## src/rtl/mesh_switch_buffered_if.sv

```systemverilog
// Bus bundle for mesh_switch_buffered.
// Upstream side : i_sel, i_valid, i_data (into the switch), o_ready (back out).
// Downstream side: o_valid, o_data (out of the switch), i_ready (back in).
// Status        : o_error (sticky), o_count (delivered flits per output).
// The switch connects through the slave modport; the driver/observer uses master.
interface mesh_switch_buffered_if #(
  parameter int RADIX      = 5,
  parameter int DATA_WIDTH = 32,
  parameter int CNT_WIDTH  = 16
);
  logic [0:RADIX-1][0:RADIX-1]      i_sel;
  logic [0:RADIX-1]                 i_valid;
  logic [0:RADIX-1][DATA_WIDTH-1:0] i_data;
  logic [0:RADIX-1]                 o_ready;
  logic [0:RADIX-1]                 o_valid;
  logic [0:RADIX-1][DATA_WIDTH-1:0] o_data;
  logic [0:RADIX-1]                 i_ready;
  logic                             o_error;
  logic [0:RADIX-1][CNT_WIDTH-1:0]  o_count;

  modport master (
    output i_sel, i_valid, i_data, i_ready,
    input  o_ready, o_valid, o_data, o_error, o_count
  );

  modport slave (
    input  i_sel, i_valid, i_data, i_ready,
    output o_ready, o_valid, o_data, o_error, o_count
  );
endinterface

```

## src/rtl/mesh_switch_buffered.sv

```systemverilog
// RADIX x RADIX crossbar with a 2-entry output buffer per port.
// Ports:
//   clk     : clock
//   reset_n : synchronous, active-low reset
//   bus     : mesh_switch_buffered_if.slave (select/valid/data in, ready out;
//             valid/data out, ready in; sticky error; per-output counters)
// Each input carries a onehot output select. Lowest-index requester wins an
// output; any conflict or multi-bit select raises the sticky error flag.
// o_ready depends only on the inputs and registered occupancy, never on i_ready.
module mesh_switch_buffered #(
  parameter int RADIX      = 5,
  parameter int DATA_WIDTH = 32,
  parameter int CNT_WIDTH  = 16
) (
  input logic                   clk,
  input logic                   reset_n,
  mesh_switch_buffered_if.slave bus
);

  logic [0:RADIX-1][1:0]            occ_q, occ_d;
  logic [0:RADIX-1][DATA_WIDTH-1:0] head_q, head_d;
  logic [0:RADIX-1][DATA_WIDTH-1:0] tail_q, tail_d;
  logic [0:RADIX-1][CNT_WIDTH-1:0]  cnt_q, cnt_d;
  logic                             error_q, error_d;

  logic [0:RADIX-1]                 sel_onehot;
  logic [0:RADIX-1]                 sel_multi;
  logic [0:RADIX-1]                 space;
  logic [0:RADIX-1]                 push;
  logic [0:RADIX-1]                 pop;
  logic [0:RADIX-1][0:RADIX-1]      grant;      // grant[n][o]: input n won output o
  logic [0:RADIX-1][DATA_WIDTH-1:0] push_data;
  logic [0:RADIX-1]                 sel_v;
  logic                             found;
  logic                             conflict_any;
  logic                             illegal_any;

  // Select decode: a nonzero select with no other bits after clearing the
  // lowest set bit is onehot; anything else nonzero is illegal.
  always_comb begin
    sel_onehot  = '0;
    sel_multi   = '0;
    sel_v       = '0;
    illegal_any = 1'b0;
    for (int n = 0; n < RADIX; n++) begin
      sel_v         = bus.i_sel[n];
      sel_onehot[n] = (sel_v != '0) && ((sel_v & (sel_v - RADIX'(1))) == '0);
      sel_multi[n]  = (sel_v != '0) && !sel_onehot[n];
      if (bus.i_valid[n] && sel_multi[n]) illegal_any = 1'b1;
    end
  end

  // Per-output fixed-priority pick; a second requester is a conflict.
  always_comb begin
    grant        = '0;
    push_data    = '0;
    push         = '0;
    space        = '0;
    found        = 1'b0;
    conflict_any = 1'b0;
    for (int o = 0; o < RADIX; o++) begin
      found    = 1'b0;
      space[o] = (occ_q[o] != 2'd2);
      for (int n = 0; n < RADIX; n++) begin
        if (bus.i_valid[n] && sel_onehot[n] && bus.i_sel[n][o]) begin
          if (!found) begin
            grant[n][o]  = 1'b1;
            push_data[o] = bus.i_data[n];
            found        = 1'b1;
          end else begin
            conflict_any = 1'b1;
          end
        end
      end
      push[o] = found && space[o];
    end
  end

  always_comb begin
    bus.o_ready = '0;
    for (int n = 0; n < RADIX; n++) begin
      bus.o_ready[n] = reset_n && ((grant[n] & space) != '0);
    end
  end

  // Output buffers: head_q is the visible entry, tail_q the second slot.
  // Push with pop only happens at occupancy 1, so the new flit becomes head.
  always_comb begin
    occ_d  = occ_q;
    head_d = head_q;
    tail_d = tail_q;
    cnt_d  = cnt_q;
    pop    = '0;
    for (int o = 0; o < RADIX; o++) begin
      pop[o] = (occ_q[o] != 2'd0) && bus.i_ready[o];
      case ({push[o], pop[o]})
        2'b10: begin
          if (occ_q[o] == 2'd0) begin
            head_d[o] = push_data[o];
            occ_d[o]  = 2'd1;
          end else begin
            tail_d[o] = push_data[o];
            occ_d[o]  = 2'd2;
          end
        end
        2'b01: begin
          if (occ_q[o] == 2'd2) begin
            head_d[o] = tail_q[o];
            occ_d[o]  = 2'd1;
          end else begin
            occ_d[o]  = 2'd0;
          end
        end
        2'b11: begin
          head_d[o] = push_data[o];
        end
        default: ;
      endcase
      if (pop[o]) cnt_d[o] = cnt_q[o] + CNT_WIDTH'(1);
    end
    error_d = error_q || illegal_any || conflict_any;
  end

  always_ff @(posedge clk) begin
    if (!reset_n) begin
      occ_q   <= '0;
      head_q  <= '0;
      tail_q  <= '0;
      cnt_q   <= '0;
      error_q <= 1'b0;
    end else begin
      occ_q   <= occ_d;
      head_q  <= head_d;
      tail_q  <= tail_d;
      cnt_q   <= cnt_d;
      error_q <= error_d;
    end
  end

  always_comb begin
    bus.o_valid = '0;
    for (int o = 0; o < RADIX; o++) begin
      bus.o_valid[o] = (occ_q[o] != 2'd0);
    end
  end

  assign bus.o_data  = head_q;
  assign bus.o_count = cnt_q;
  assign bus.o_error = error_q;

endmodule

```

## src/flat_wrapper.sv

```systemverilog
// flat-port wrapper written by rule: the top's interface ports become plain ports
module mesh_switch_buffered_flat 
#(
  parameter int RADIX      = 5,
  parameter int DATA_WIDTH = 32,
  parameter int CNT_WIDTH  = 16
)
  (clk, reset_n, bus_i_sel, bus_i_valid, bus_i_data, bus_i_ready, bus_o_ready, bus_o_valid, bus_o_data, bus_o_error, bus_o_count);
  mesh_switch_buffered_if #(.RADIX(RADIX), .DATA_WIDTH(DATA_WIDTH), .CNT_WIDTH(CNT_WIDTH)) bus_i ();
  input logic clk;
  input logic reset_n;
  input wire logic [$bits(bus_i.i_sel)-1:0] bus_i_sel;
  input wire logic [$bits(bus_i.i_valid)-1:0] bus_i_valid;
  input wire logic [$bits(bus_i.i_data)-1:0] bus_i_data;
  input wire logic [$bits(bus_i.i_ready)-1:0] bus_i_ready;
  output wire logic [$bits(bus_i.o_ready)-1:0] bus_o_ready;
  output wire logic [$bits(bus_i.o_valid)-1:0] bus_o_valid;
  output wire logic [$bits(bus_i.o_data)-1:0] bus_o_data;
  output wire logic [$bits(bus_i.o_error)-1:0] bus_o_error;
  output wire logic [$bits(bus_i.o_count)-1:0] bus_o_count;
  assign bus_i.i_sel = bus_i_sel;
  assign bus_i.i_valid = bus_i_valid;
  assign bus_i.i_data = bus_i_data;
  assign bus_i.i_ready = bus_i_ready;
  assign bus_o_ready = bus_i.o_ready;
  assign bus_o_valid = bus_i.o_valid;
  assign bus_o_data = bus_i.o_data;
  assign bus_o_error = bus_i.o_error;
  assign bus_o_count = bus_i.o_count;
  mesh_switch_buffered #(.RADIX(RADIX), .DATA_WIDTH(DATA_WIDTH), .CNT_WIDTH(CNT_WIDTH)) u_core (.clk(clk), .reset_n(reset_n), .bus(bus_i));
endmodule
```

## config.mk

```make
export PLATFORM = ihp-sg13g2
export DESIGN_NAME = mesh_switch_buffered_flat
export DESIGN_NICKNAME = d
export VERILOG_FILES = /design/src/rtl/mesh_switch_buffered_if.sv /design/src/rtl/mesh_switch_buffered.sv /design/src/flat_wrapper.sv
export SDC_FILE = /design/constraint.sdc
export NUM_CORES = 1
export LEC_CHECK = 0
export ABC_AREA = 1
export ABC_CLOCK_PERIOD_IN_PS = 2900
export BUFFER_PORTS_ARGS = -buffer_cell sg13g2_buf_2
export CAP_MARGIN = 15
export CORE_MARGIN = 18
export CORE_UTILIZATION = 50
export CTS_CLUSTER_DIAMETER = 150
export CTS_CLUSTER_SIZE = 4
export DETAILED_ROUTE_END_ITERATION = 16
export GPL_ROUTABILITY_DRIVEN = 0
export HOLD_SLACK_MARGIN = 0.08
export PLACE_DENSITY = 0.72
export SYNTH_ARGS = -nofsm -noshare
export SYNTH_HDL_FRONTEND = slang
export SYNTH_SLANG_ARGS = --single-unit
export TNS_END_PERCENT = 50
```

## constraint.sdc

```tcl
create_clock -name clk -period 2.9 [get_ports clk]
set_input_delay 0.58 -clock clk [delete_from_list [all_inputs] [get_ports clk]]
set_output_delay 0.58 -clock clk [all_outputs]
set_load 0.02 [all_outputs]
```

## ihp-sg13g2_excerpts/config.mk

```make
# Some lines of ihp-sg13g2/config.mk
# The design's config.mk overrides what is set with ?=.
export DONT_USE_CELLS += \
sg13g2_lgcp_1 \
sg13g2_sighold \
sg13g2_slgcp_1 \
sg13g2_dfrbp_2
export IO_PLACER_V ?= Metal2
export IO_PLACER_H ?= Metal3
export MIN_ROUTING_LAYER    ?= Metal2
export MAX_ROUTING_LAYER    ?= Metal5
```

## ihp-sg13g2_excerpts/tech.lef

```lef
# Some lines of ihp-sg13g2/lef/sg13g2_tech.lef
LAYER Metal1
  TYPE ROUTING ;
  DIRECTION HORIZONTAL ;
  PITCH 0.42 ;
  WIDTH 0.16 ;
END Metal1
LAYER Metal2
  TYPE ROUTING ;
  DIRECTION VERTICAL ;
  PITCH 0.48 ;
  WIDTH 0.20 ;
END Metal2
LAYER Metal3
  TYPE ROUTING ;
  DIRECTION HORIZONTAL ;
  PITCH 0.42 ;
  WIDTH 0.20 ;
END Metal3
LAYER Metal4
  TYPE ROUTING ;
  DIRECTION VERTICAL ;
  PITCH 0.48 ;
  WIDTH 0.20 ;
END Metal4
LAYER Metal5
  TYPE ROUTING ;
  DIRECTION HORIZONTAL ;
  PITCH 0.42 ;
  WIDTH 0.20 ;
END Metal5
# Some lines of ihp-sg13g2/lef/sg13g2_stdcell.lef
SITE CoreSite
  CLASS CORE ;
  SIZE 0.48 BY 3.78 ;
END CoreSite
```

## ihp-sg13g2_excerpts/setRC.tcl

```tcl
# Some lines of ihp-sg13g2/setRC.tcl
# Resistance in kohm and capacitance in pF, per um of wire. Final timing uses extracted values instead.
set_layer_rc -layer Metal2 -resistance 2.53519E-03 -capacitance 1.69121E-04
set_layer_rc -layer Metal3 -resistance 1.54329E-03 -capacitance 1.82832E-04
set_layer_rc -layer Metal4 -resistance 6.31424E-04 -capacitance 1.66454E-04
set_layer_rc -layer Metal5 -resistance 6.84051E-04 -capacitance 8.57431E-05
set_wire_rc -signal -resistance 2.07259E-03 -capacitance 1.73072E-04
set_wire_rc -clock -resistance 2.48603E-03 -capacitance 1.44812E-04
```

## ihp-sg13g2_excerpts/cells.lib

```liberty
/* An excerpt, not the whole library; the values are those that the flow read. It holds, for a
   selection of cell families, the type with the most instances after synthesis (run 1). It also
   covers part of the worst setup path after synthesis (run 1). Delay tables are given for some arcs
   of that path. The other tables are samples, cut to their first index points. Other cells,
   attributes and tables are omitted. */
/* ihp-sg13g2/lib/sg13g2_stdcell_typ_1p20V_25C.lib */
library (sg13g2_stdcell_typ_1p20V_25C) {
  delay_model : table_lookup;
  capacitive_load_unit (1,pf);
  leakage_power_unit : "1pW";
  time_unit : "1ns";
  voltage_unit : "1V";
  nom_temperature : 25;
  nom_voltage : 1.2;
  operating_conditions (sg13g2_stdcell_typ_1p20V_25C) {
    process : 1;
    temperature : 25;
    voltage : 1.2;
  }
  power_lut_template (POWER_7x7ds1) {
    variable_1 : input_transition_time;
    variable_2 : total_output_net_capacitance;
  }
  lu_table_template (TIMING_DELAY_7x7ds1) {
    variable_1 : input_net_transition;
    variable_2 : total_output_net_capacitance;
  }
  power_lut_template (passive_POWER_7x1ds1) {
    variable_1 : input_transition_time;
  }
  cell (sg13g2_buf_2) {
    area : 9.072;
    pin (X) {
      direction : "output";
      function : "A";
      timing () {
        related_pin : "A";
        timing_sense : positive_unate;
        timing_type : combinational;
        cell_rise (TIMING_DELAY_7x7ds1) {
          index_1 ("0.0186, 0.0966, 0.174, 0.3294, 0.6408, 1.263, 2.5074");
          index_2 ("0.001, 0.0468, 0.078, 0.1296, 0.216, 0.36, 0.6");
          values ( \
            "0.0560683, 0.126202, 0.169967, 0.241918, 0.362315, 0.562233, 0.895548", \
            "0.0935084, 0.164723, 0.20844, 0.280341, 0.400506, 0.601202, 0.934418", \
            "0.117733, 0.190429, 0.234213, 0.306203, 0.42641, 0.626761, 0.960431", \
            "0.152792, 0.229717, 0.272788, 0.344359, 0.46425, 0.664215, 0.997503", \
            "0.200937, 0.287749, 0.330368, 0.401223, 0.520785, 0.719891, 1.05289", \
            "0.26609, 0.368462, 0.411913, 0.48229, 0.601108, 0.800279, 1.13212", \
            "0.354724, 0.48041, 0.528316, 0.600564, 0.719995, 0.917843, 1.24889" \
          );
        }
      }
    }
    pin (A) {
      direction : "input";
      capacitance : 0.00261926;
      rise_capacitance : 0.002663;
      fall_capacitance : 0.00257552;
    }
  }
  cell (sg13g2_dfrbpq_1) {
    area : 48.9888;
    cell_leakage_power : 510.516;
    pin (Q) {
      direction : "output";
      function : "IQ";
    }
    pin (CLK) {
      direction : "input";
      capacitance : 0.00276968;
      rise_capacitance : 0.00296935;
      fall_capacitance : 0.00253673;
      internal_power () {
        rise_power (passive_POWER_7x1ds1) {
          index_1 ("0.0186, 0.0966");
          values ( \
            "0.0110468, 0.0106605" \
          );
        }
      }
    }
    pin (D) {
      direction : "input";
      capacitance : 0.00141962;
      rise_capacitance : 0.00140953;
      fall_capacitance : 0.00142972;
    }
    pin (RESET_B) {
      direction : "input";
      capacitance : 0.00508666;
      rise_capacitance : 0.00509659;
      fall_capacitance : 0.00507838;
    }
    ff (IQ,IQN) {
      clear : "RESET_B'";
      clocked_on : "CLK";
      next_state : "D";
    }
  }
  cell (sg13g2_inv_1) {
    area : 5.4432;
    cell_leakage_power : 63.0032;
    pin (Y) {
      direction : "output";
      function : "!(A)";
    }
    pin (A) {
      direction : "input";
      capacitance : 0.00286745;
      rise_capacitance : 0.0029192;
      fall_capacitance : 0.00281571;
    }
  }
  cell (sg13g2_nand2_1) {
    area : 7.2576;
    cell_leakage_power : 81.2456;
    pin (Y) {
      direction : "output";
      function : "!(A*B)";
    }
    pin (A) {
      direction : "input";
      capacitance : 0.00288593;
      rise_capacitance : 0.00292764;
      fall_capacitance : 0.00284422;
    }
    pin (B) {
      direction : "input";
      capacitance : 0.00297812;
      rise_capacitance : 0.00309603;
      fall_capacitance : 0.0028602;
    }
  }
  cell (sg13g2_nand3_1) {
    area : 9.072;
    pin (Y) {
      direction : "output";
      function : "!(A*B*C)";
      timing () {
        related_pin : "A";
        timing_sense : negative_unate;
        timing_type : combinational;
        cell_rise (TIMING_DELAY_7x7ds1) {
          index_1 ("0.0186, 0.0966, 0.174, 0.3294, 0.6408, 1.263, 2.5074");
          index_2 ("0.001, 0.0234, 0.039, 0.0648, 0.108, 0.18, 0.3");
          values ( \
            "0.0256186, 0.0893872, 0.132626, 0.204086, 0.323584, 0.523091, 0.854981", \
            "0.0492942, 0.132368, 0.176997, 0.248766, 0.368561, 0.568178, 0.900278", \
            "0.0610425, 0.166523, 0.216295, 0.290763, 0.410918, 0.610094, 0.942383", \
            "0.0764684, 0.219743, 0.282208, 0.3685, 0.496372, 0.6983, 1.03041", \
            "0.093772, 0.296743, 0.380926, 0.493789, 0.64748, 0.868578, 1.20932", \
            "0.109851, 0.394886, 0.516224, 0.669968, 0.874703, 1.14801, 1.53438", \
            "0.116703, 0.512206, 0.685813, 0.909425, 1.19502, 1.56868, 2.06045" \
          );
        }
      }
    }
    pin (A) {
      direction : "input";
      capacitance : 0.00287977;
      rise_capacitance : 0.00291574;
      fall_capacitance : 0.0028438;
    }
    pin (B) {
      direction : "input";
      capacitance : 0.00300949;
      rise_capacitance : 0.00311491;
      fall_capacitance : 0.00290407;
    }
    pin (C) {
      direction : "input";
      capacitance : 0.00297917;
      rise_capacitance : 0.00310025;
      fall_capacitance : 0.00285809;
    }
  }
  cell (sg13g2_nor2_1) {
    area : 7.2576;
    cell_leakage_power : 82.9235;
    pin (Y) {
      direction : "output";
      function : "!(A+B)";
      internal_power () {
        related_pin : "B";
        rise_power (POWER_7x7ds1) {
          index_1 ("0.0186, 0.0966");
          index_2 ("0.001, 0.0234, 0.039");
          values ( \
            "0.00214703, 0.00254861, 0.00255102", \
            "0.00206685, 0.00230515, 0.00233929" \
          );
        }
      }
    }
    pin (A) {
      direction : "input";
      capacitance : 0.00304068;
      rise_capacitance : 0.00301218;
      fall_capacitance : 0.00306918;
    }
    pin (B) {
      direction : "input";
      capacitance : 0.00291906;
      rise_capacitance : 0.00299277;
      fall_capacitance : 0.00284534;
    }
  }
  cell (sg13g2_nor2b_1) {
    area : 9.072;
    pin (Y) {
      direction : "output";
      function : "!(A+!B_N)";
      timing () {
        related_pin : "A";
        timing_sense : negative_unate;
        timing_type : combinational;
        cell_rise (TIMING_DELAY_7x7ds1) {
          index_1 ("0.0186, 0.0966, 0.174, 0.3294, 0.6408, 1.263, 2.5074");
          index_2 ("0.001, 0.0234, 0.039, 0.0648, 0.108, 0.18, 0.3");
          values ( \
            "0.035322, 0.168088, 0.258256, 0.406608, 0.655046, 1.06863, 1.75833", \
            "0.0582541, 0.20336, 0.293643, 0.442558, 0.691437, 1.1055, 1.79641", \
            "0.0706163, 0.236802, 0.328509, 0.477004, 0.725775, 1.13966, 1.83025", \
            "0.0874777, 0.29499, 0.396034, 0.549591, 0.798989, 1.21307, 1.90281", \
            "0.110197, 0.382883, 0.507566, 0.682776, 0.945476, 1.363, 2.05223", \
            "0.139934, 0.503086, 0.664438, 0.88547, 1.19399, 1.64713, 2.34657", \
            "0.178388, 0.659803, 0.878622, 1.17002, 1.56731, 2.11396, 2.89765" \
          );
        }
      }
    }
    pin (A) {
      direction : "input";
      capacitance : 0.00292348;
      rise_capacitance : 0.00299738;
      fall_capacitance : 0.00284958;
    }
    pin (B_N) {
      direction : "input";
      capacitance : 0.00226593;
      rise_capacitance : 0.00229613;
      fall_capacitance : 0.00223574;
    }
  }
}
```

# Use of the excerpt's cells after synthesis (run 1)
synth_cells_by_type:
  columns: ["cell_type", "count", "area_um2"]
  rows:
  - ["nor2_1", 1203, 8730.9]
  - ["nand2_1", 1186, 8607.5]
  - ["inv_1", 458, 2493.0]
  - ["dfrbpq_1", 411, 20134.4]
  - ["nand3_1", 282, 2558.3]
  - ["nor2b_1", 146, 1324.5]
  - ["buf_2", 120, 1088.6]
  - ["other types (22)", 809, 7747.4]
  - ["all cells", 4615, 52684.7]

# Slew, load and delay along the worst setup path after synthesis (run 1)
# Ideal clock, no wire load.
synth_launch:
  path_kind: "in2out"
  port_arrival_ns: 0.5800
synth_path_arcs:
  columns: ["cell_type", "arc", "edge_in_out", "in_slew_ns", "output_load_pF", "arc_delay_ns", "out_arrival_ns"]
  rows:
  - ["buf_2", "A->X", "fall->fall", 0.0000, 0.0143, 0.0702, 0.6502]
  - ["nor2_1", "A->Y", "fall->rise", 0.0345, 0.0059, 0.0758, 0.7260]
  - ["a21oi_1", "A1->Y", "rise->fall", 0.0694, 0.0031, 0.0680, 0.7940]
  - ["nor2_1", "A->Y", "fall->rise", 0.0474, 0.0027, 0.0606, 0.8546]
  - ["buf_2", "A->X", "rise->rise", 0.0446, 0.0204, 0.0984, 0.9530]
  - ["nand3_1", "A->Y", "rise->fall", 0.0534, 0.0036, 0.0714, 1.0243]
  - ["buf_4", "A->X", "fall->fall", 0.0624, 0.0142, 0.0927, 1.1171]
  - ["nor2b_1", "A->Y", "fall->rise", 0.0275, 0.0090, 0.0860, 1.2030]
  - ["nor2_1", "B->Y", "rise->fall", 0.0934, 0.0036, 0.0509, 1.2539]
  - ["buf_4", "A->X", "fall->fall", 0.0378, 0.0163, 0.0823, 1.3362]
  - ["nand3_1", "A->Y", "fall->rise", 0.0281, 0.0039, 0.0370, 1.3731]
  - ["buf_4", "A->X", "rise->rise", 0.0397, 0.0206, 0.0982, 1.4713]
  - ["buf_4", "A->X", "rise->rise", 0.0385, 0.0299, 0.1052, 1.5765]
  - ["nor2_1", "B->Y", "rise->fall", 0.0472, 0.0030, 0.0352, 1.6118]
  - ["nor4_1", "A->Y", "fall->rise", 0.0390, 0.0030, 0.1462, 1.7580]
  - ["nor2_1", "B->Y", "rise->fall", 0.1143, 0.0200, 0.1152, 1.8732]
synth_capture:
  arrival_ns: 1.8732
  required_ns: 2.3200
  slack_ns: 0.4468

==> impl_metrics.env, run 1 <==
export IMPL_setup_viol=0
export IMPL_post_cts_resized=0
export IMPL_endpoint_kind="output pin"
export IMPL_r2r_start="u_core.occ_q[9]$_SDFFE_PN0P_"
export IMPL_p_comb_share_pct=10.4
export IMPL_regArea_um2=20100
export IMPL_rows=85
export IMPL_worstPathMaxFanout=7
export IMPL_fin_crit_sh_pct=97.8
export IMPL_port_buffer_count=447
export IMPL_dp_cells=5510
export IMPL_drv_cap=0
export IMPL_slew_limit_headroom_pct=78.9
export IMPL_drc=0
export IMPL_skew_ns=0.0106
export IMPL_fin_tns_setup_ns=0
export IMPL_p_int_mw=15.2
export IMPL_clk_pin_slew_ns=0.02
export IMPL_power_switching_fraction_pct=20.3
export IMPL_required_ns=2.32
export IMPL_synth_seq_cells=411
export IMPL_die_w_um=361
export IMPL_clkPwrFrac_pct=46.4
export IMPL_arrival_ns=2.26
export IMPL_rr_worst_depth=9
export IMPL_power_mw=19.0
export IMPL_synthTopCellsByCount="nor2_1, nand2_1, inv_1"
export IMPL_diodes=0
export IMPL_yosys_top_cells_area="dfrbpq_1, nor2_1, nand2_1"
export IMPL_vdd_drop_max_mv=13.1
export IMPL_die_area_um2=130000
export IMPL_initial_core_util_pct=50.6
export IMPL_final_instance_count_excl_fill=5640
export IMPL_routed_wl_um=150000
export IMPL_critPathCapture="bus_o_ready[3]"
export IMPL_antenna_found_initial=1
export IMPL_cts_tree="done"
export IMPL_netlist_area_um2=52700
export IMPL_drv_fanout=1
export IMPL_synth_cell_types=29
export IMPL_clk_latency_ns=0.35
export IMPL_reg2reg_slack_ns=0.85
export IMPL_yosys_warnings=1
export IMPL_yosysSeqAreaShare_pct=38.2
export IMPL_boundaryPins=448
export IMPL_cts_setup_buffers=0
export IMPL_grt_pass1_vias=30300
export IMPL_leakage_nw=2760
export IMPL_drt_first_pass_iters=5
export IMPL_drive_gt1_share_pct=12.0
export IMPL_stdcell_area_um2=65400
export IMPL_reg2reg_to="u_core.tail_q[158]$_SDFFE_PN0P_"
export IMPL_hold_path_class="reg -> reg"
export IMPL_clockBufferDepth=3
export IMPL_cts_sinks=411
export IMPL_synth_top_area_share_pct=38.2
export IMPL_drtIter0Drc=1903
export IMPL_fmax_mhz=353
export IMPL_yosysMostFrequentCell="nor2_1"
export IMPL_grt_pass1_wl_um=219000
export IMPL_cts_inserted_buffers=120
export IMPL_synth_comb_area_leader="simple AND/OR/NAND/NOR gates"
export IMPL_synth_avg_cell_area_um2=11.4
export IMPL_viasPerCell=5.49
export IMPL_die_height_um=361
export IMPL_tightestPinTransition_ns=0.530
export IMPL_hold_violations=0
export IMPL_detail_route_antenna_nets=0
export IMPL_status="finished with violations"
export IMPL_multi_input_area_um2=26500
export IMPL_layout_nets=5829
export IMPL_h_tree_depth=4
export IMPL_cts_root_buf="buf_16"
export IMPL_startpoint_type="input port"
export IMPL_ys_dominant_reg_cell="dfrbpq_1"
export IMPL_grt_use_total_pct=14.6
export IMPL_synth_largest_area_cell="dfrbpq_1"
export IMPL_power_per_cell_area_nw_per_um2=291
export IMPL_p_sw_mw=3.86
export IMPL_nFillCells=5872
export IMPL_grt_start_max_net_pins=17
export IMPL_timing_worst_setup_path_type="in -> out"
export IMPL_wire_per_inst_um=26.5
export IMPL_drv_slew=0
export IMPL_fin_crit_ns=2.84
export IMPL_synth_compound_area_share_pct=5.92
export IMPL_area_delta_synth_final_pct=24.1
export IMPL_synth_simple_area_share_pct=44.4
export IMPL_muxShareOfSynthArea_pct=0
export IMPL_placedInstanceArea_um2=59500
export IMPL_grt_overflow_total=0
export IMPL_num_vias=31000
export IMPL_taps=0
export IMPL_whs_ns=0.285
export IMPL_violations="fanout limit"
export IMPL_pwr_share_seq_pct=43.1
export IMPL_core_area_um2=104000
export IMPL_dpl_hpwl_um=123000
export IMPL_rsz0062_at_grt="no"
export IMPL_hold_buffers=0
export IMPL_startpoint="bus_i_sel[16]"
export IMPL_synth_cells=4615
export IMPL_synth_xor_area_share_pct=0
## area by class of cell
type	count	area share (%)
multi-input combinational	3372	40.6
clock buffer	129	8.95
timing repair buffer	851	11.2
tie	411	4.56
sequential	411	30.8
inverter	465	3.90
clock inverter	1	0.00833
## metrics by stage
step	setup slack [ns]	utilization (%)
after floorplan	0.447	-
after global placement	0.171	57.2
after detailed placement	0.159	57.2
after CTS	0.160	62.8
after global routing	0.0457	62.8
final	0.0647	62.8
## cell usage in the layout, fill, tap and decap left out, types with 2 or more instances in the layout
cell / count
buf_8: 15
nand4_1: 16
nand2_1: 1185
and2_1: 5
nor2b_2: 3
inv_1: 459
o21ai_1: 149
nor4_2: 3
nor2_2: 15
nor2_1: 1202
nand3_1: 282
inv_2: 5
buf_2: 470
buf_4: 6
inv_4: 2
nor4_1: 2
nand2_2: 12
nor3_1: 140
a21oi_1: 186
nand2b_1: 3
a22oi_1: 2
dfrbpq_1: 411
buf_1: 360
tiehi: 411
nor2b_1: 146
nor3_2: 15
buf_16: 129
a221oi_1: 4
## critical path: stages
cell	delay (ns)
buf_2	0.09
nor2_1	0.09
a21oi_1	0.08
nor2_1	0.22
nand4_1	0.19
nor2_1	0.45
a21oi_1	0.17
a21oi_1	0.21
buf_2	0.17
## power by group through the flow
stage	combinational [mW]	sequential, mW	clock [mW]
6_report	1.99	8.20	8.83
3_3_place_gp	1.93	8.25	0
2_1_floorplan	1.09	8.35	0
4_1_cts	1.96	8.20	8.83
5_1_grt	2.19	8.22	9.09
3_5_place_dp	1.94	8.25	0
## state kept, by name, summed over array words and instances (netlist names)
| name | cells |
|---|---|
| u_core.tail_q | 160 |
| u_core.bus.o_data | 160 |
| u_core.bus.o_count | 80 |
| u_core.bus.o_error | 1 |
| u_core.occ_q | 10 |
## cell families (layout without fill, tap and decap cells)
kind of cell,Yosys count,after routing
simple gates,3031,3031
buf+inv,831,1446
flops,411,411
compound gates,341,341
other cells,1,411
## how the worst min path moves through the flow
stage	from	end	slack, ns	depth (start not counted)
after floorplan	u_core.tail_q[127]$_SDFFE_PN0P_	u_core.tail_q[127]$_SDFFE_PN0P_	0.27	2
after global placement	u_core.tail_q[156]$_SDFFE_PN0P_	u_core.tail_q[156]$_SDFFE_PN0P_	0.28	2
after detailed placement	u_core.tail_q[135]$_SDFFE_PN0P_	u_core.tail_q[135]$_SDFFE_PN0P_	0.28	2
after CTS	u_core.tail_q[149]$_SDFFE_PN0P_	u_core.tail_q[149]$_SDFFE_PN0P_	0.28	2
after global routing	u_core.tail_q[93]$_SDFFE_PN0P_	u_core.tail_q[93]$_SDFFE_PN0P_	0.29	2
final	u_core.tail_q[138]$_SDFFE_PN0P_	u_core.tail_q[138]$_SDFFE_PN0P_	0.28	2
## layer usage
metal	vias up	global-route usage (%)	wire length [µm]
Metal1	16000	-	-
Metal3	1070	27.4	76100
Metal5	-	0.267	1360
Metal4	75	0.394	6730
Metal2	13800	30.7	65500
(Power assumes the default switching activity.)
==> run 2: changes to the inputs <==
--- a/config.mk
+++ b/config.mk
@@ -6,17 +6,17 @@
 export NUM_CORES = 1
 export LEC_CHECK = 0
 export ABC_AREA = 1
-export ABC_CLOCK_PERIOD_IN_PS = 2900
+export ABC_CLOCK_PERIOD_IN_PS = 2500
 export BUFFER_PORTS_ARGS = -buffer_cell sg13g2_buf_2
 export CAP_MARGIN = 15
 export CORE_MARGIN = 18
-export CORE_UTILIZATION = 50
+export CORE_UTILIZATION = 51
 export CTS_CLUSTER_DIAMETER = 150
 export CTS_CLUSTER_SIZE = 4
 export DETAILED_ROUTE_END_ITERATION = 16
 export GPL_ROUTABILITY_DRIVEN = 0
 export HOLD_SLACK_MARGIN = 0.08
-export PLACE_DENSITY = 0.72
+export PLACE_DENSITY = 0.76
 export SYNTH_ARGS = -nofsm -noshare
 export SYNTH_HDL_FRONTEND = slang
 export SYNTH_SLANG_ARGS = --single-unit
==> constraint.sdc (replaced) <==
create_clock -name clk -period 2.5 [get_ports clk]
set_input_delay 0.5 -clock clk [delete_from_list [all_inputs] [get_ports clk]]
set_output_delay 0.5 -clock clk [all_outputs]
set_load 0.02 [all_outputs]
==> run 2 against run 1 <==
  * Clock power up 16%
  * Cell count up 0.62%
  * Non-clock buffer count up 35
  * Global-route usage up 0.67 points
  * Hold slack worse by 0.0013 ns
  * Die area down 1.8%
  * Combinational power up 20%
  * Clock skew up 0.0020 ns
  * Critical path type unchanged
  * The flow still finishes with violations (fanout limit)
  * Register-to-register slack worse by 0.39 ns
==> impl_metrics.env, run 2 (synthesis results as in run 1) <==
export IMPL_vdd_drop_max_mv=15.8
export IMPL_grt_pass1_vias=30500
export IMPL_clk_latency_ns=0.35
export IMPL_die_height_um=357
export IMPL_rsz0062_at_grt="yes"
export IMPL_tightestPinTransition_ns=0.445
export IMPL_cts_root_buf="buf_16"
export IMPL_h_tree_depth=4
export IMPL_area_delta_synth_final_pct=25.3
export IMPL_layout_nets=5864
export IMPL_rows=84
export IMPL_hold_buffers=0
export IMPL_final_cell_mix="nor2_1, nand2_1, buf_2"
export IMPL_hold_path_class="reg -> reg"
export IMPL_taps=0
export IMPL_drv_fanout=1
export IMPL_drtIter0Drc=2128
export IMPL_violations="fanout limit"
export IMPL_drive_gt1_share_pct=13.1
export IMPL_final_instance_count_excl_fill=5675
export IMPL_drc=0
export IMPL_boundaryPins=448
export IMPL_final_common_cell="nor2_1"
export IMPL_clockBufferDepth=3
export IMPL_endpoint_kind="output pin"
export IMPL_fmax_mhz=406
export IMPL_wire_per_inst_um=27.0
export IMPL_stdcell_area_um2=66000
export IMPL_worstPathMaxFanout=5
export IMPL_initial_core_util_pct=51.7
export IMPL_core_area_um2=102000
export IMPL_grt_overflow_total=0
export IMPL_skew_ns=0.0126
export IMPL_port_buffer_count=447
export IMPL_die_area_um2=128000
export IMPL_grt_pass1_wl_um=222000
export IMPL_clk_pin_slew_ns=0.02
export IMPL_routed_wl_um=153000
export IMPL_drt_first_pass_iters=5
export IMPL_viasPerCell=5.57
export IMPL_startpoint_type="input port"
export IMPL_fin_ws_ns=0.0399
export IMPL_dp_slack_ns=-0.0851
export IMPL_grt_start_max_net_pins=17
export IMPL_timing_worst_setup_path_type="in -> out"
export IMPL_leakage_nw=2600
export IMPL_cts_sinks=411
export IMPL_dp_cells=5537
export IMPL_hold_violations=0
export IMPL_dpl_hpwl_um=125000
export IMPL_antenna_found_initial=1
export IMPL_fin_crit_sh_pct=98.4
export IMPL_setup_viol=0
export IMPL_cts_tree="done"
export IMPL_arrival_ns=1.96
export IMPL_whs_ns=0.283
export IMPL_die_w_um=357
export IMPL_power_per_cell_area_nw_per_um2=335
export IMPL_diodes=0
export IMPL_drv_slew=0
export IMPL_status="finished with violations"
export IMPL_cts_inserted_buffers=120
export IMPL_grt_use_total_pct=15.3
export IMPL_fin_crit_ns=2.46
export IMPL_fin_util_pct=64.8
export IMPL_slew_limit_headroom_pct=82.3
export IMPL_num_vias=31600
export IMPL_detail_route_antenna_nets=0
export IMPL_required_ns=2.00
export IMPL_drv_cap=0
export IMPL_placedInstanceArea_um2=60000
-- run 2: cell count changes in the layout (fill, tap and decap cells not counted), sizes merged --
| cell | previous run | this run |
|---|---|---|
| buf | 980 | 1015 |
-- run 2: path summary, 6_finish.rpt --
check | from | end | slack (ns) | cells after the start
worst min-delay path | u_core.tail_q[92]$_SDFFE_PN0P_ | u_core.tail_q[92]$_SDFFE_PN0P_ | 0.28 | 2
worst max-delay path | bus_i_sel[10] | bus_o_ready[1] | 0.04 | 14
worst max register to register | u_core.occ_q[9]$_SDFFE_PN0P_ | u_core.bus.o_data[148]$_SDFFE_PN0P_ | 0.46 | 12
worst min register to register | u_core.tail_q[92]$_SDFFE_PN0P_ | u_core.tail_q[92]$_SDFFE_PN0P_ | 0.28 | 2
-- run 2: stage by stage --
stage                     power [mW]  setup TNS (ns)
after global placement          11.9         -0.0132
after CTS                       22.1               0
final                           22.1               0
after detailed placement        11.9           -1.63
after global routing            22.7         -0.0807
after floorplan                 10.9               0
-- run 2: repair_timing --
| action | in CTS | in global routing |
|---|---|---|
| setup buffers | 1 | 7 |
| gates resized for setup | 0 | 15 |
| pin swaps | 1 | 6 |
| endpoints found under the setup margin | 1 | 5 |
-- run 2: report_power, final --
| part | total [mW] | switching, mW | internal, mW |
|---|---|---|---|
| registers | 9.53 | 0.141 | 9.39 |
| logic | 2.39 | 1.60 | 0.785 |
| clock network | 10.2 | 2.77 | 7.45 |
-- run 2: layer usage --
layer	global-route usage [%]	wire length, µm	share of wire, %	up-vias
Metal5	0.305	1370	0.89	-
Metal4	0.863	9670	6.3	94
Metal3	28.2	77500	51	1359
Metal2	32.1	64800	42	14100
Metal1	-	-	-	16100
-- run 2: final cells by class --
class                      count  area, µm²
fill                        5603      35900
clock buffer                 129       5850
inverter                     465       2550
clock inverter                 1       5.44
tie                          411       2980
sequential                   411      20100
multi-input combinational   3372      26600
timing repair buffer         886       7910
-- run 2: worst max-delay path, cell delays in order --
cell and delay (ns):
buf_2 0.08, nor2_1 0.08, nand3_1 0.11, nand2_1 0.10, nand3_1 0.10, buf_4 0.10, nor2b_1 0.19, nor2_2 0.13
nand3_1 0.06, nand2_1 0.07, nor4_1 0.13, buf_2 0.12, nor2_1 0.06, buf_2 0.12
==> run 3: changes to the inputs <==
--- a/config.mk
+++ b/config.mk
@@ -6,7 +6,7 @@
 export NUM_CORES = 1
 export LEC_CHECK = 0
 export ABC_AREA = 1
-export ABC_CLOCK_PERIOD_IN_PS = 2500
+export ABC_CLOCK_PERIOD_IN_PS = 3060
 export BUFFER_PORTS_ARGS = -buffer_cell sg13g2_buf_2
 export CAP_MARGIN = 15
 export CORE_MARGIN = 18
@@ -16,7 +16,7 @@
 export DETAILED_ROUTE_END_ITERATION = 16
 export GPL_ROUTABILITY_DRIVEN = 0
 export HOLD_SLACK_MARGIN = 0.08
-export PLACE_DENSITY = 0.76
+export PLACE_DENSITY = 0.73
 export SYNTH_ARGS = -nofsm -noshare
 export SYNTH_HDL_FRONTEND = slang
 export SYNTH_SLANG_ARGS = --single-unit
==> constraint.sdc (replaced) <==
create_clock -name clk -period 3.06 [get_ports clk]
set_input_delay 0.612 -clock clk [delete_from_list [all_inputs] [get_ports clk]]
set_output_delay 0.612 -clock clk [all_outputs]
set_load 0.02 [all_outputs]
==> run 3 against run 2 <==
  * Critical path depth decreased by 2
  * First-iteration DRC count is 13% lower
  * Global-route usage down 0.73 points
  * Critical path type unchanged
  * Combinational power is 23% lower
  * Worst setup slack improved by 0.084 ns
  * Register-to-register slack improved by 0.61 ns
  * Utilization is 0.90 points lower
  * Hold slack improved by 0.0021 ns
  * Cell count shrank 0.76%
  * The run still ends with fanout limit unresolved
  * Clock skew is 0.017 ns higher
  * Design area decreased by 1.4%
==> impl_metrics.env, run 3 (synthesis results as in run 1) <==
export IMPL_status="finished with violations"
export IMPL_violations="fanout limit"
export IMPL_dp_slack_ns=0.218
export IMPL_layout_nets=5821
export IMPL_endpoint_kind="output pin"
export IMPL_fin_ws_ns=0.124
export IMPL_power_switching_fraction_pct=20.1
export IMPL_clk_latency_ns=0.36
export IMPL_wire_per_inst_um=26.0
export IMPL_dp_cells=5502
export IMPL_area_delta_synth_final_pct=23.6
export IMPL_setup_viol=0
export IMPL_grt_start_max_net_pins=17
export IMPL_dpl_hpwl_um=121000
export IMPL_boundaryPins=448
export IMPL_grt_pass1_wl_um=213000
export IMPL_power_per_cell_area_nw_per_um2=276
export IMPL_cts_inserted_buffers=120
export IMPL_cts_tree="done"
export IMPL_h_tree_depth=4
export IMPL_leakage_nw=2630
export IMPL_arrival_ns=2.32
export IMPL_clk_pin_slew_ns=0.02
export IMPL_p_sw_mw=3.61
export IMPL_post_cts_resized=0
export IMPL_clockBufferDepth=3
export IMPL_taps=0
export IMPL_die_area_um2=128000
export IMPL_skew_ns=0.0293
export IMPL_port_buffer_count=447
export IMPL_p_comb_share_pct=10.3
export IMPL_routed_wl_um=146000
export IMPL_fin_crit_sh_pct=96.0
export IMPL_startpoint_type="input port"
export IMPL_diodes=0
export IMPL_drc=0
export IMPL_fin_tns_setup_ns=0
export IMPL_rsz0062_at_grt="no"
export IMPL_hold_buffers=0
export IMPL_fin_crit_ns=2.94
export IMPL_viasPerCell=5.42
export IMPL_die_w_um=357
export IMPL_final_cell_mix="nor2_1, nand2_1, buf_2"
export IMPL_rows=84
export IMPL_hold_violations=0
export IMPL_antenna_found_initial=0
export IMPL_p_int_mw=14.3
export IMPL_grt_overflow_total=0
export IMPL_final_common_cell="nor2_1"
export IMPL_required_ns=2.45
export IMPL_timing_worst_setup_path_type="in -> out"
export IMPL_initial_core_util_pct=51.7
export IMPL_drv_slew=0
export IMPL_vdd_drop_max_mv=15.0
export IMPL_cts_sinks=411
export IMPL_pwr_share_seq_pct=43.3
export IMPL_drtIter0Drc=1851
export IMPL_cts_setup_buffers=0
export IMPL_placedInstanceArea_um2=59300
export IMPL_whs_ns=0.285
export IMPL_grt_use_total_pct=14.6
export IMPL_core_area_um2=102000
export IMPL_num_vias=30500
export IMPL_slew_limit_headroom_pct=76.9
export IMPL_stdcell_area_um2=65100
export IMPL_tightestPinTransition_ns=0.580
export IMPL_drv_fanout=1
export IMPL_drive_gt1_share_pct=11.7
export IMPL_power_mw=18.0
export IMPL_worstPathMaxFanout=6
export IMPL_drt_first_pass_iters=5
export IMPL_final_instance_count_excl_fill=5632
export IMPL_clkPwrFrac_pct=46.4
export IMPL_die_height_um=357
export IMPL_hold_path_class="reg -> reg"
export IMPL_grt_pass1_vias=29700
export IMPL_cts_root_buf="buf_16"
export IMPL_fin_util_pct=63.9
export IMPL_detail_route_antenna_nets=0
export IMPL_drv_cap=0
export IMPL_fmax_mhz=341
run 3: power groups by stage:
stage / sequential, mW / clock, mW / combinational [mW]
global placement: 7.82 / 0 / 1.79
CTS: 7.78 / 8.36 / 1.82
global route: 7.80 / 8.61 / 2.04
finish: 7.78 / 8.33 / 1.85
floorplan: 7.91 / 0 / 1.03
detailed placement: 7.82 / 0 / 1.80
run 3: worst paths after layout:
path	slack, ns	cells past startpoint	end	from
min reg2reg	0.29	2	u_core.tail_q[112]$_SDFFE_PN0P_	u_core.tail_q[112]$_SDFFE_PN0P_
max reg2reg	1.07	10	u_core.bus.o_data[17]$_SDFFE_PN0P_	u_core.occ_q[1]$_SDFFE_PN0P_
min	0.29	2	u_core.tail_q[112]$_SDFFE_PN0P_	u_core.tail_q[112]$_SDFFE_PN0P_
max	0.12	12	bus_o_ready[2]	bus_i_sel[10]
run 3: layer usage:
metal / GRT usage, % / wire length [µm] / vias to the layer above
Metal1: - / - / 16000
Metal3: 27.8 / 75800 / 942
Metal2: 30.0 / 63100 / 13500
Metal4: 0.440 / 6460 / 60
Metal5: 0.131 / 844 / -
run 3: final cells by class:
| type | instances | area [µm²] |
|---|---|---|
| clock inverters | 1 | 5.44 |
| fillers | 5699 | 36900 |
| multi-input cells | 3372 | 26500 |
| repair buffers | 843 | 7060 |
| tie cells | 411 | 2980 |
| inverters | 465 | 2550 |
| flip-flops and latches | 411 | 20100 |
| clock buffers | 129 | 5850 |
run 3: critical path, stage by stage:
cell and delay [ns]:
buf_2 0.07, nor2_1 0.09, nand3_1 0.11, nand2_1 0.10, nand3_1 0.19, nor2b_1 0.21, nor2b_1 0.36, nand2_1 0.12
o21ai_1 0.07, a221oi_1 0.07, a21oi_1 0.16, buf_2 0.15
